`config.mk`:
```
export PLATFORM = ihp-sg13g2
export DESIGN_NAME = e1b_code_loader
export DESIGN_NICKNAME = d
export VERILOG_FILES = /design/src/rtl/e1b_code_loader.sv
export SDC_FILE = /design/constraint.sdc
export NUM_CORES = 1
export LEC_CHECK = 0
export CAP_MARGIN = 20
export CORE_ASPECT_RATIO = 1.2
export CORE_MARGIN = 20
export CORE_UTILIZATION = 45
export DETAILED_ROUTE_END_ITERATION = 12
export DONT_BUFFER_PORTS = 1
export SKIP_LAST_GASP = 1
export SLEW_MARGIN = 20
export SYNTH_ARGS = -nofsm -noshare
export SYNTH_HDL_FRONTEND = slang
export SYNTH_SLANG_ARGS = --single-unit
```
`constraint.sdc`:
```
create_clock -name clk -period 1.4 [get_ports clk]
set_clock_uncertainty 0.05 [all_clocks]
set_input_delay 0.28 -clock clk [delete_from_list [all_inputs] [get_ports clk]]
set_output_delay 0.28 -clock clk [all_outputs]
set_load 0.01 [all_outputs]
```
`src/rtl/e1b_code_loader.sv`:
```
// e1b_code_loader: sequences a full E1B code-table load from CPU strobes into the memory write port.
// Optional running checksum enabled by defining E1B_LOADER_CKSUM_EN.
module e1b_code_loader #(
    parameter int DEPTH  = 4092,
    parameter int ADDR_W = 12,
    parameter int DATA_W = 12
) (
    input  logic              clk,
    input  logic              rst,
    input  logic              cmd_start,
    input  logic              cmd_abort,
    input  logic              cmd_wr,
    input  logic [DATA_W-1:0] cmd_data,
    output logic              mem_wr,
    output logic [ADDR_W-1:0] mem_waddr,
    output logic [DATA_W-1:0] mem_wdata,
    output logic              code_ready,
    output logic              busy,
    output logic [ADDR_W:0]   words,
    output logic              err_overrun,
    output logic              err_stray,
    output logic [DATA_W-1:0] cksum
);
    typedef enum logic [1:0] {IDLE, LOAD, READY, ERR} state_t;
    localparam logic [ADDR_W:0] LAST = (ADDR_W+1)'(DEPTH - 1);
    state_t state_q, state_d;
    logic start, wr, wr_acc;
    logic mem_wr_q, mem_wr_d, code_ready_q, code_ready_d, busy_q, busy_d;
    logic err_overrun_q, err_overrun_d, err_stray_q, err_stray_d;
    logic [ADDR_W-1:0] mem_waddr_q, mem_waddr_d;
    logic [DATA_W-1:0] mem_wdata_q, mem_wdata_d;
    logic [ADDR_W:0] words_q, words_d;
    // a write losing to start/abort is dropped entirely, never counted as stray
    assign start  = cmd_start & ~cmd_abort;
    assign wr     = cmd_wr & ~cmd_start & ~cmd_abort;
    assign wr_acc = wr & (state_q == LOAD);
    always_ff @(posedge clk or posedge rst) begin
        if (rst) state_q <= IDLE;
        else     state_q <= state_d;
    end
    always_comb begin
        state_d = state_q;
        if (cmd_abort)                           state_d = IDLE;
        else if (cmd_start)                      state_d = LOAD;
        else if (wr_acc && words_q == LAST)      state_d = READY;
        else if (wr && state_q == READY)         state_d = ERR;
    end
    always_comb begin
        mem_wr_d      = wr_acc;
        mem_waddr_d   = wr_acc ? words_q[ADDR_W-1:0] : mem_waddr_q;
        mem_wdata_d   = wr_acc ? cmd_data : mem_wdata_q;
        words_d       = start ? '0 : wr_acc ? words_q + 1'b1 : words_q;
        err_overrun_d = ~start & (err_overrun_q | (wr & (state_q == READY)));
        err_stray_d   = ~start & (err_stray_q | (wr & (state_q == IDLE)));
        busy_d        = state_d == LOAD;
        // ready only once the final write has been on the port for a cycle
        code_ready_d  = (state_d == READY) & (state_q == READY);
    end
    always_ff @(posedge clk or posedge rst) begin
        if (rst) begin
            mem_wr_q      <= 1'b0;
            mem_waddr_q   <= '0;
            mem_wdata_q   <= '0;
            words_q       <= '0;
            err_overrun_q <= 1'b0;
            err_stray_q   <= 1'b0;
            busy_q        <= 1'b0;
            code_ready_q  <= 1'b0;
        end else begin
            mem_wr_q      <= mem_wr_d;
            mem_waddr_q   <= mem_waddr_d;
            mem_wdata_q   <= mem_wdata_d;
            words_q       <= words_d;
            err_overrun_q <= err_overrun_d;
            err_stray_q   <= err_stray_d;
            busy_q        <= busy_d;
            code_ready_q  <= code_ready_d;
        end
    end
`ifdef E1B_LOADER_CKSUM_EN
    logic [DATA_W-1:0] cksum_q, cksum_d;
    always_comb begin
        cksum_d = start ? '0 : wr_acc ? {cksum_q[DATA_W-2:0], cksum_q[DATA_W-1]} ^ cmd_data : cksum_q;
    end
    always_ff @(posedge clk or posedge rst) begin
        if (rst) cksum_q <= '0;
        else     cksum_q <= cksum_d;
    end
    assign cksum = cksum_q;
`else
    assign cksum = '0;
`endif
    assign mem_wr      = mem_wr_q;
    assign mem_waddr   = mem_waddr_q;
    assign mem_wdata   = mem_wdata_q;
    assign words       = words_q;
    assign err_overrun = err_overrun_q;
    assign err_stray   = err_stray_q;
    assign busy        = busy_q;
    assign code_ready  = code_ready_q;
endmodule

```
* Yosys cells after proc, flatten, opt, wreduce, memory -nomap -nowiden
Index checks and enable logic that the tools add are counted.
** Word-level totals
- Register bits :: 44
- Latch bits :: 0
- RAM bits :: 0
- Bits in read-only memories :: 0
- Input bits :: 17
- Output and inout bits :: 54
- Logic and storage cells :: 39
- Memories :: 0
** Cells by class
- Add/subtract/negate cells :: 1
- Multiply operators :: 0
- Divide/modulo/power cells :: 0
- Magnitude comparators :: 0
- Equal/unequal tests :: 5
- Shifts and indexed selects :: 0
- Mux-type cells :: 6
- Bitwise logic cells :: 14
- Reductions and logical operators :: 4
** Operator list (count)
- two-way mux 13 bit :: 2
- adder 13 x 1 -> 13 bit (second input constant) :: 1
- equality test 13 x 12 -> 1 bit (second input constant) :: 1
- bitwise AND 1 bit :: 9
- two-way mux 2 bit :: 4
- equality test 2 x 1 -> 1 bit (second input constant) :: 2
- equality test 2 bit (second input constant) :: 2
- inverter 1 bit :: 3
- logical AND 1 bit :: 2
- logical NOT 2 bit :: 1
- OR 1 bit :: 2
- nonzero test 2 bit :: 1

* Depth between registers and ports, before layout
Gate-level depths: netlist of the first run.
- Depth in word-level cells :: 10
- Gate-level depth with buffers :: 5
- Gate-level depth less buffers :: 4

* Worst setup path after synthesis of the first run
OpenSTA, ideal clock, no wires.
- Kind :: in2reg
- Start :: input cmd_wr
- End :: register words_q[9], in the netlist words[9]
- Library setup time :: 0.138 ns
- Arrival :: 0.909 ns
- Data required time :: 1.212 ns
- Slack :: 0.303 ns
- Cell stages on the path :: 4
- Cell sequence :: nand3b_1 nor4_2 nand4_1 a221oi_1
** On the way
- Longest elaborated chain between the ends :: 4
** RTL lines
- from (decl) :: RTL line 12 : input logic cmd_wr,
- bitwise AND 1 bit (2 in a row) :: RTL line 35 : assign wr = cmd_wr & ~cmd_start & ~cmd_abort;
- bitwise AND 1 bit :: RTL line 36 : assign wr_acc = wr & (state_q == LOAD);
- nonzero test 2 bit (no line)
- to (signal assigned) :: RTL line 73 : words_q <= words_d;
- to (decl) :: RTL line 32 : logic [ADDR_W:0] words_q, words_d;
No other way between the ends.
A chain may end at the register's enable or synchronous reset.

* Final worst setup path of the first run
- Start :: register words_q[5], in the netlist words[5]
- End :: register words_q[12], in the netlist words[12]
** On the way
- Longest elaborated chain between the ends :: 3
** RTL lines
- adder 13 x 1 -> 13 bit :: RTL line 52 : words_d = start ? '0 : wr_acc ? words_q + 1'b1 : words_q;
- two-way mux 13 bit (2 in a row) :: RTL line 52
No other way between the ends. The select of a mux whose other input is x is not followed.

==> results of run 1 <==
## synthesized netlist by cell type
master	instances
sg13g2_dfrbpq_1	44
sg13g2_nand2b_1	1
sg13g2_buf_2	1
sg13g2_buf_1	14
sg13g2_nand3b_1	1
sg13g2_and4_1	2
sg13g2_and3_1	2
sg13g2_xnor2_1	6
sg13g2_a21oi_1	8
sg13g2_nand2_1	4
sg13g2_tielo	1
sg13g2_or2_1	2
sg13g2_or3_1	3
sg13g2_nand4_1	4
sg13g2_mux2_1	26
sg13g2_buf_8	2
sg13g2_o21ai_1	5
sg13g2_nor2b_1	4
sg13g2_and2_1	1
sg13g2_a221oi_1	1
sg13g2_nand3_1	3
sg13g2_nor3_1	7
sg13g2_nor4_2	1
sg13g2_nor2_1	12
sg13g2_inv_1	10
## per-layer routing
metal   up-vias  GRT usage (%)  part of all wire, %
Metal1      635              -                    -
Metal4        0              0                  1.0
Metal3       10          8.438                   46
Metal5        -              0                    0
Metal2      531          13.39                   53
## worst paths after layout
| check | cells after the start | slack, ns | end | start |
|---|---|---|---|---|
| worst max-delay path | 4 | 0.19 | words[12]$_DFFE_PP0P_ | words[5]$_DFFE_PP0P_ |
| worst min-delay path | 1 | 0.06 | busy$_DFF_PP0_ | cmd_abort |
| worst max register to register | 4 | 0.19 | words[12]$_DFFE_PP0P_ | words[5]$_DFFE_PP0P_ |
| worst min register to register | 2 | 0.28 | err_stray$_DFF_PP0_ | err_stray$_DFF_PP0_ |
| max in group asynchronous | 3 | 0.68 | words[10]$_DFFE_PP0P_ | rst |
| min in group asynchronous | 1 | 0.27 | words[3]$_DFFE_PP0P_ | rst |
## worst max-delay path: stages, from the launching register on
cell,delay [ns]
sg13g2_dfrbpq_1,0.26
sg13g2_and3_1,0.21
sg13g2_nand4_1,0.21
sg13g2_nor3_1,0.19
sg13g2_mux2_1,0.19
## power by group through the flow
stage                     Sequential [mW]  Combinational (mW)  Clock (mW)
after floorplan                      1.91               0.103           0
after global placement               1.93               0.115           0
after detailed placement             1.94               0.117           0
after CTS                            1.91               0.120       0.533
after global routing                 1.92               0.134       0.584
final                                1.91               0.120       0.516
## area by class of cell
class,instances,area share [%]
sequential,44,57.56
timing repair buffer,20,4.118
tie,12,2.326
clock buffer,9,3.488
clock inverter,4,0.5814
inverter,10,1.453
multi-input combinational,93,30.47
## cells by family after synthesis
kind of cell    share of synthesized area, %
compound gates                         3.767
xor+xnor                               2.477
buf+inv                                6.037
flops                                  61.30
mux                                    13.42
other cells                           0.2064
simple gates                           12.80
## sequential cells by signal, indices dropped and copies added (netlist names)
register / count
busy: 1
mem_wr: 1
state_q: 2
words: 13
mem_waddr: 12
err_stray: 1
code_ready: 1
err_overrun: 1
mem_wdata: 12
## metrics by stage
step | instance area (um^2) | hold slack (ns) | utilization [%] | setup WS, ns
2_1_floorplan | 3596 | 0.2355 | - | 0.09442
3_3_place_gp | 3593 | 0.2669 | 49.40 | 0.1783
3_5_place_dp | 3593 | 0.2716 | 49.40 | 0.1880
4_1_cts | 3745 | 0.04902 | 51.50 | 0.1865
5_1_grt | 3745 | 0.03722 | 51.50 | 0.1095
6_report | 3745 | 0.05858 | 51.50 | 0.1920
==> metrics.log, run 1 <==
INFO  metric status = finished, final reports clean
INFO  metric metal4_wirelength = 63 um
INFO  metric core_area = about 7300 um^2
INFO  metric vias = 1176
INFO  metric cts_inserted_buffers = 9
INFO  metric critical_path.startpoint_type = register
INFO  metric max_freq = ~0.83 GHz
INFO  metric tritoncts = built
INFO  metric synth-seq-area-share = about three fifths
INFO  metric finalNonFillerCells = ~190
INFO  metric initial_core_util = roughly half
INFO  metric largest_net_degree_at_the_start_of_global_routing = 9
INFO  metric clock_sinks = 44
INFO  metric holdCritPathClass = in -> reg
INFO  metric clock_tree.buffer_depth = 2
INFO  metric placement.io_buffers = 0
INFO  metric synth.lib_cells_used.distinct = 25
INFO  metric wl = 6.210 mm
INFO  metric grt_usage = ~5.3%
INFO  metric netSwitchingPower = ~0.4 mW
INFO  metric timing.setup.critical_path_class = reg -> reg
INFO  metric powerDensity = between 600 and 700 nW/um^2
INFO  metric setup_tns = 0 ns
INFO  metric syn_avg_cell_area = 21.31 um^2
INFO  metric max-slew-margin-rel = 90.99%
INFO  metric total_power = between 2 and 3 mW
INFO  metric final_hold_vios = 0
INFO  metric report.final.slew_viol_count = 0
INFO  metric rsz_0062_raised_after_global_routing = no
INFO  metric synthDominantCellAreaShare = 61.30%
INFO  metric drive_above_1_share = between 7 and 8%
INFO  metric max_slew.worst_pin.slew = roughly 0.23 ns
INFO  metric post_cts_resize_count = 0
INFO  metric total_leakage_power = approximately 240 nW
INFO  metric tapcell.inserted = 0
INFO  metric finalNetCount = ~210
INFO  metric critPathCaptureType = register
INFO  metric layout.cells.most_common = sg13g2_dfrbpq_1
INFO  metric critical_path.max_fanout = 5
INFO  metric ys_seq_elements = 44
INFO  metric route.layer.metal2.wl = about 3.3 mm
INFO  metric power.share.switching = 15.77%
INFO  metric finalSetupViolCount = 0
INFO  metric power.ir.vdd_worst = between 2 and 2.5 mV
INFO  metric total_area_of_multi_input_combinational_cells = 1141 um^2
INFO  metric antenna_violations_before_repair = 0
INFO  metric root_buffer = sg13g2_buf_4
INFO  metric p_seq_share = between 70% and 80%
INFO  metric io-pin-count = between 70 and 80
INFO  metric grt_overflow = 0
INFO  metric internal-power = 2.143 mW
INFO  metric post_drt_via_cell_ratio = 6.125
INFO  metric numPlacedInstances = 179
INFO  metric synth_top_area_cell = sg13g2_dfrbpq_1
INFO  metric mostFrequentLayoutCells = 44 x sg13g2_dfrbpq_1, 26 x sg13g2_mux2_1, 15 x sg13g2_buf_1
INFO  metric max_cap_viol_count = 0
INFO  metric metal3RoutedLength = around 2.9 mm
INFO  metric die_x = ~120 um
INFO  metric core.rowCount = 24
INFO  metric synth.yosys.warnings = 1
INFO  metric detailed_placer_s_ending_hpwl = a little over 5 mm
INFO  metric h-tree-depth = 3
INFO  metric register_area = approximately 2200 um^2
INFO  metric drt-pass1-iter-count = 4
INFO  metric worst_skew_pair_later_pin_latency = 0.23 ns
INFO  metric cts.repair_timing.setup_buffer_count = 0
INFO  metric final.period_utilization = around 86%
INFO  metric drt.antenna.violating_nets = 0
INFO  metric fanout_violations = 0
INFO  metric synthesis.area = roughly 3500 um^2
INFO  metric area_growth_syn_to_layout = 6.502%
INFO  metric gp_routability_congestion = around 0.56
INFO  metric path_clk_slew = about 0.040 ns
INFO  metric hold_buffers = 0
INFO  metric power.share.clock = between 20% and 30%
INFO  metric fin_crit = 1.208 ns
INFO  metric die_area = about 17000 um^2
INFO  metric fill_cells = 402
INFO  metric synth_area_leaders = sg13g2_dfrbpq_1 61%, sg13g2_mux2_1 13%, sg13g2_buf_1 2.9%
INFO  metric drt_iter0_markers = 60
INFO  metric detail_route.wl_per_cell = 32.34 um
INFO  metric netlist_instances = between 150 and 200
INFO  metric num_antenna_cells = 0
INFO  metric first_pass_grt_wire_length = ~9.2 mm
INFO  metric via_count_of_the_first_global_routing_pass = roughly 1200
INFO  metric drt_drc_violations_left = 0
INFO  metric pwr-share-comb = around 4.7%
INFO  metric critPathArrivalTime = approximately 1.3 ns
INFO  metric worst-endpoint-required = 1.47 ns
INFO  metric die_h = around 140 um
Note: power is estimated with default switching activity, not from simulation.
==> run 2: changes to the inputs <==
--- a/config.mk
+++ b/config.mk
@@ -11,6 +11,7 @@
 export CORE_UTILIZATION = 45
 export DETAILED_ROUTE_END_ITERATION = 12
 export DONT_BUFFER_PORTS = 1
+export GPL_ROUTABILITY_DRIVEN = 0
 export SKIP_LAST_GASP = 1
 export SLEW_MARGIN = 20
 export SYNTH_ARGS = -nofsm -noshare
==> constraint.sdc (replaced) <==
create_clock -name clk -period 1.26 [get_ports clk]
set_clock_uncertainty 0.05 [all_clocks]
set_input_delay 0.189 -clock clk [delete_from_list [all_inputs] [get_ports clk]]
set_output_delay 0.189 -clock clk [all_outputs]
set_load 0.01 [all_outputs]
==> metrics.log, run 2 (synthesis gave the netlist of run 1 again) <==
INFO  metric total_power = 2.834 mW (+11%)
INFO  metric total_leakage_power = 232.4 nW (-1.7%)
INFO  metric timing.hold.ws = 0.01330 ns (-0.04529 ns)
INFO  metric cpPeakStageDelay = 0.23 ns (-0.03 ns)
INFO  metric clock_sinks = 44 (unchanged)
INFO  metric grt_overflow = 0 (unchanged)
INFO  metric largest_reg_flops = 13 (unchanged)
INFO  metric clock_tree.buffer_depth = 2 (unchanged)
INFO  metric antenna_violations_before_repair = 0 (unchanged)
INFO  metric tapcell.inserted = 0 (unchanged)
INFO  metric final_core_utilization = 52.72% (+1.2 points)
INFO  metric tritoncts = built
INFO  metric io-pin-count = 71 (unchanged)
INFO  metric drt.antenna.violating_nets = 0 (unchanged)
INFO  metric max-slew-margin-rel = 91.05% (about the same)
INFO  metric finalSetupViolCount = 0 (unchanged)
INFO  metric numPlacedInstances = 185 (+3.4%)
INFO  metric detail_route.wl_per_cell = 32.47 um (+0.39%)
INFO  metric worst_path_dominant_cell_family = simple AND/OR/NAND/NOR gates
INFO  metric critical_path.max_fanout = 6 (+1)
INFO  metric critPathArrivalTime = 1.18 ns (-0.09 ns)
INFO  metric die_h = 136.8 um (unchanged)
INFO  metric drt_drc_violations_left = 0 (unchanged)
INFO  metric report.final.slew_viol_count = 0 (unchanged)
INFO  metric path_clk_slew = 0.04 ns (about the same)
INFO  metric rsz_0062_raised_after_global_routing = no
INFO  metric status = finished, final reports clean
INFO  metric fin_crit = 1.143 ns (-0.06449 ns)
INFO  metric grt_usage = 5.575% (+0.23 points)
INFO  metric drt_iter0_markers = 74 (+23%)
INFO  metric fill_cells = 402 (unchanged)
INFO  metric vias = 1204 (+2.4%)
INFO  metric initial_core_util = 48.35% (unchanged)
INFO  metric placement.io_buffers = 0 (unchanged)
INFO  metric mostFrequentLayoutCells = 44 x sg13g2_dfrbpq_1, 26 x sg13g2_mux2_1, 17 x sg13g2_buf_1
INFO  metric holdCritPathClass = in -> reg
INFO  metric power.ir.vdd_worst = 4.292 mV (+79%)
INFO  metric max_cap_viol_count = 0 (unchanged)
INFO  metric powerDensity = 739.2 nW/um^2 (+8.8%)
INFO  metric root_buffer = sg13g2_buf_4
INFO  metric via_count_of_the_first_global_routing_pass = 1326 (+9.7%)
INFO  metric crit_buf_inv = 1 (+1)
INFO  metric worst_skew_pair_later_pin_latency = 0.23 ns (about the same)
INFO  metric first_pass_grt_wire_length = 9.691 mm (+5.9%)
INFO  metric post_drt_via_cell_ratio = 6.020 (-1.7%)
INFO  metric layout.cells.most_common = sg13g2_dfrbpq_1
INFO  metric core_area = 7272 um^2 (unchanged)
INFO  metric area_growth_syn_to_layout = 9.030%
INFO  metric max_freq = 0.8745 GHz (+5.6%)
INFO  metric setup_tns = 0 ns (unchanged)
INFO  metric fanout_violations = 0 (unchanged)
INFO  metric die_area = 16520 um^2 (unchanged)
INFO  metric largest_net_degree_at_the_start_of_global_routing = 9 (unchanged)
INFO  metric worst-endpoint-required = 1.30 ns (-0.17 ns)
INFO  metric detailed_placer_s_ending_hpwl = 5.275 mm (+4.5%)
INFO  metric num_antenna_cells = 0 (unchanged)
INFO  metric timing.setup.critical_path_class = reg -> reg
INFO  metric drt-pass1-iter-count = 4 (unchanged)
INFO  metric final.period_utilization = 90.75% (+4.5 points)
INFO  metric drive_above_1_share = 9.500% (+1.7 points)
INFO  metric cts_inserted_buffers = 9 (unchanged)
INFO  metric critical_path.startpoint_type = register
INFO  metric wl = 6.494 mm (+4.6%)
INFO  metric core.rowCount = 24 (unchanged)
INFO  metric cpMaxStageDelayCell = sg13g2_dfrbpq_1
INFO  metric critPathCaptureType = register
INFO  metric h-tree-depth = 3 (unchanged)
INFO  metric finalNetCount = 215 (+3.9%)
INFO  metric die_x = 120.7 um (unchanged)
INFO  metric crit_path_cell_trace = nand3b_1 > buf_1 > nor4_2 > nand4_1 > a221oi_1
INFO  metric final_hold_vios = 0 (unchanged)
INFO  metric setup.reg_to_reg.worst_slack = 0.12 ns (-0.08 ns)
INFO  metric cts.repair_timing.setup_buffer_count = 0 (unchanged)
INFO  metric max_slew.worst_pin.slew = 0.2244 ns (-0.001571 ns)
INFO  metric finalNonFillerCells = 200 (+4.2%)
run 2: cell type report:
type	count	area, um^2	area share, %
flip-flops and latches	44	2156	56.22
multi-input cells	93	1141	29.77
clock inverters	4	21.77	0.5679
tie cells	12	87.09	2.272
repair buffers	28	243.1	6.342
clock buffers	9	130.6	3.407
inverters	10	54.43	1.420
run 2: per-layer routing:
| layer | wire length (um) | GRT usage [%] |
|---|---|---|
| Metal2 | 3388 | 13.75 |
| Metal3 | 3014 | 8.991 |
| Metal4 | 91 | 0 |
| Metal5 | 0 | 0 |
run 2: where the power goes:
part	total, mW	internal (mW)	switching [mW]
Combinational	0.145	0.0761	0.0690
Sequential	2.12	2.04	0.0808
Clock	0.568	0.272	0.296
Total	2.83	2.39	0.446
run 2: worst register-to-register path: cells and delay by family (launching register included):
family                 cells  stage delay, ns
buffers and inverters      1            0.12
and+or+nand+nor            3            0.42
AOI/OAI and AO/OA          1            0.17
DFF                        1            0.23
run 2: timing repair:
item / CTS / global route
endpoints found under the hold margin: 2 / 0
gates resized for setup: 0 / 2
endpoints found under the setup margin: 0 / 7
hold buffers: 2 / 0
run 2: through the flow:
stage	setup WS, ns	instance area [um^2]
finish	0.1165	3834
detailed placement	0.06316	3645
global placement	0.1162	3645
global route	0.008277	3834
CTS	0.05476	3830
floorplan	0.04542	3596
run 2: path summary, 6_finish.rpt:
kind                       depth (start not counted)            startpoint                       end
setup / recovery                                   5  state_q[0]$_DFF_PP0_      words[9]$_DFFE_PP0P_
hold / removal                                     2             cmd_start            busy$_DFF_PP0_
setup reg to reg                                   5  state_q[0]$_DFF_PP0_      words[9]$_DFFE_PP0P_
hold reg to reg                                    2   err_stray$_DFF_PP0_       err_stray$_DFF_PP0_
max in group asynchronous                          3                   rst  mem_waddr[1]$_DFFE_PP0P_
min in group asynchronous                          1                   rst  mem_wdata[7]$_DFFE_PP0P_
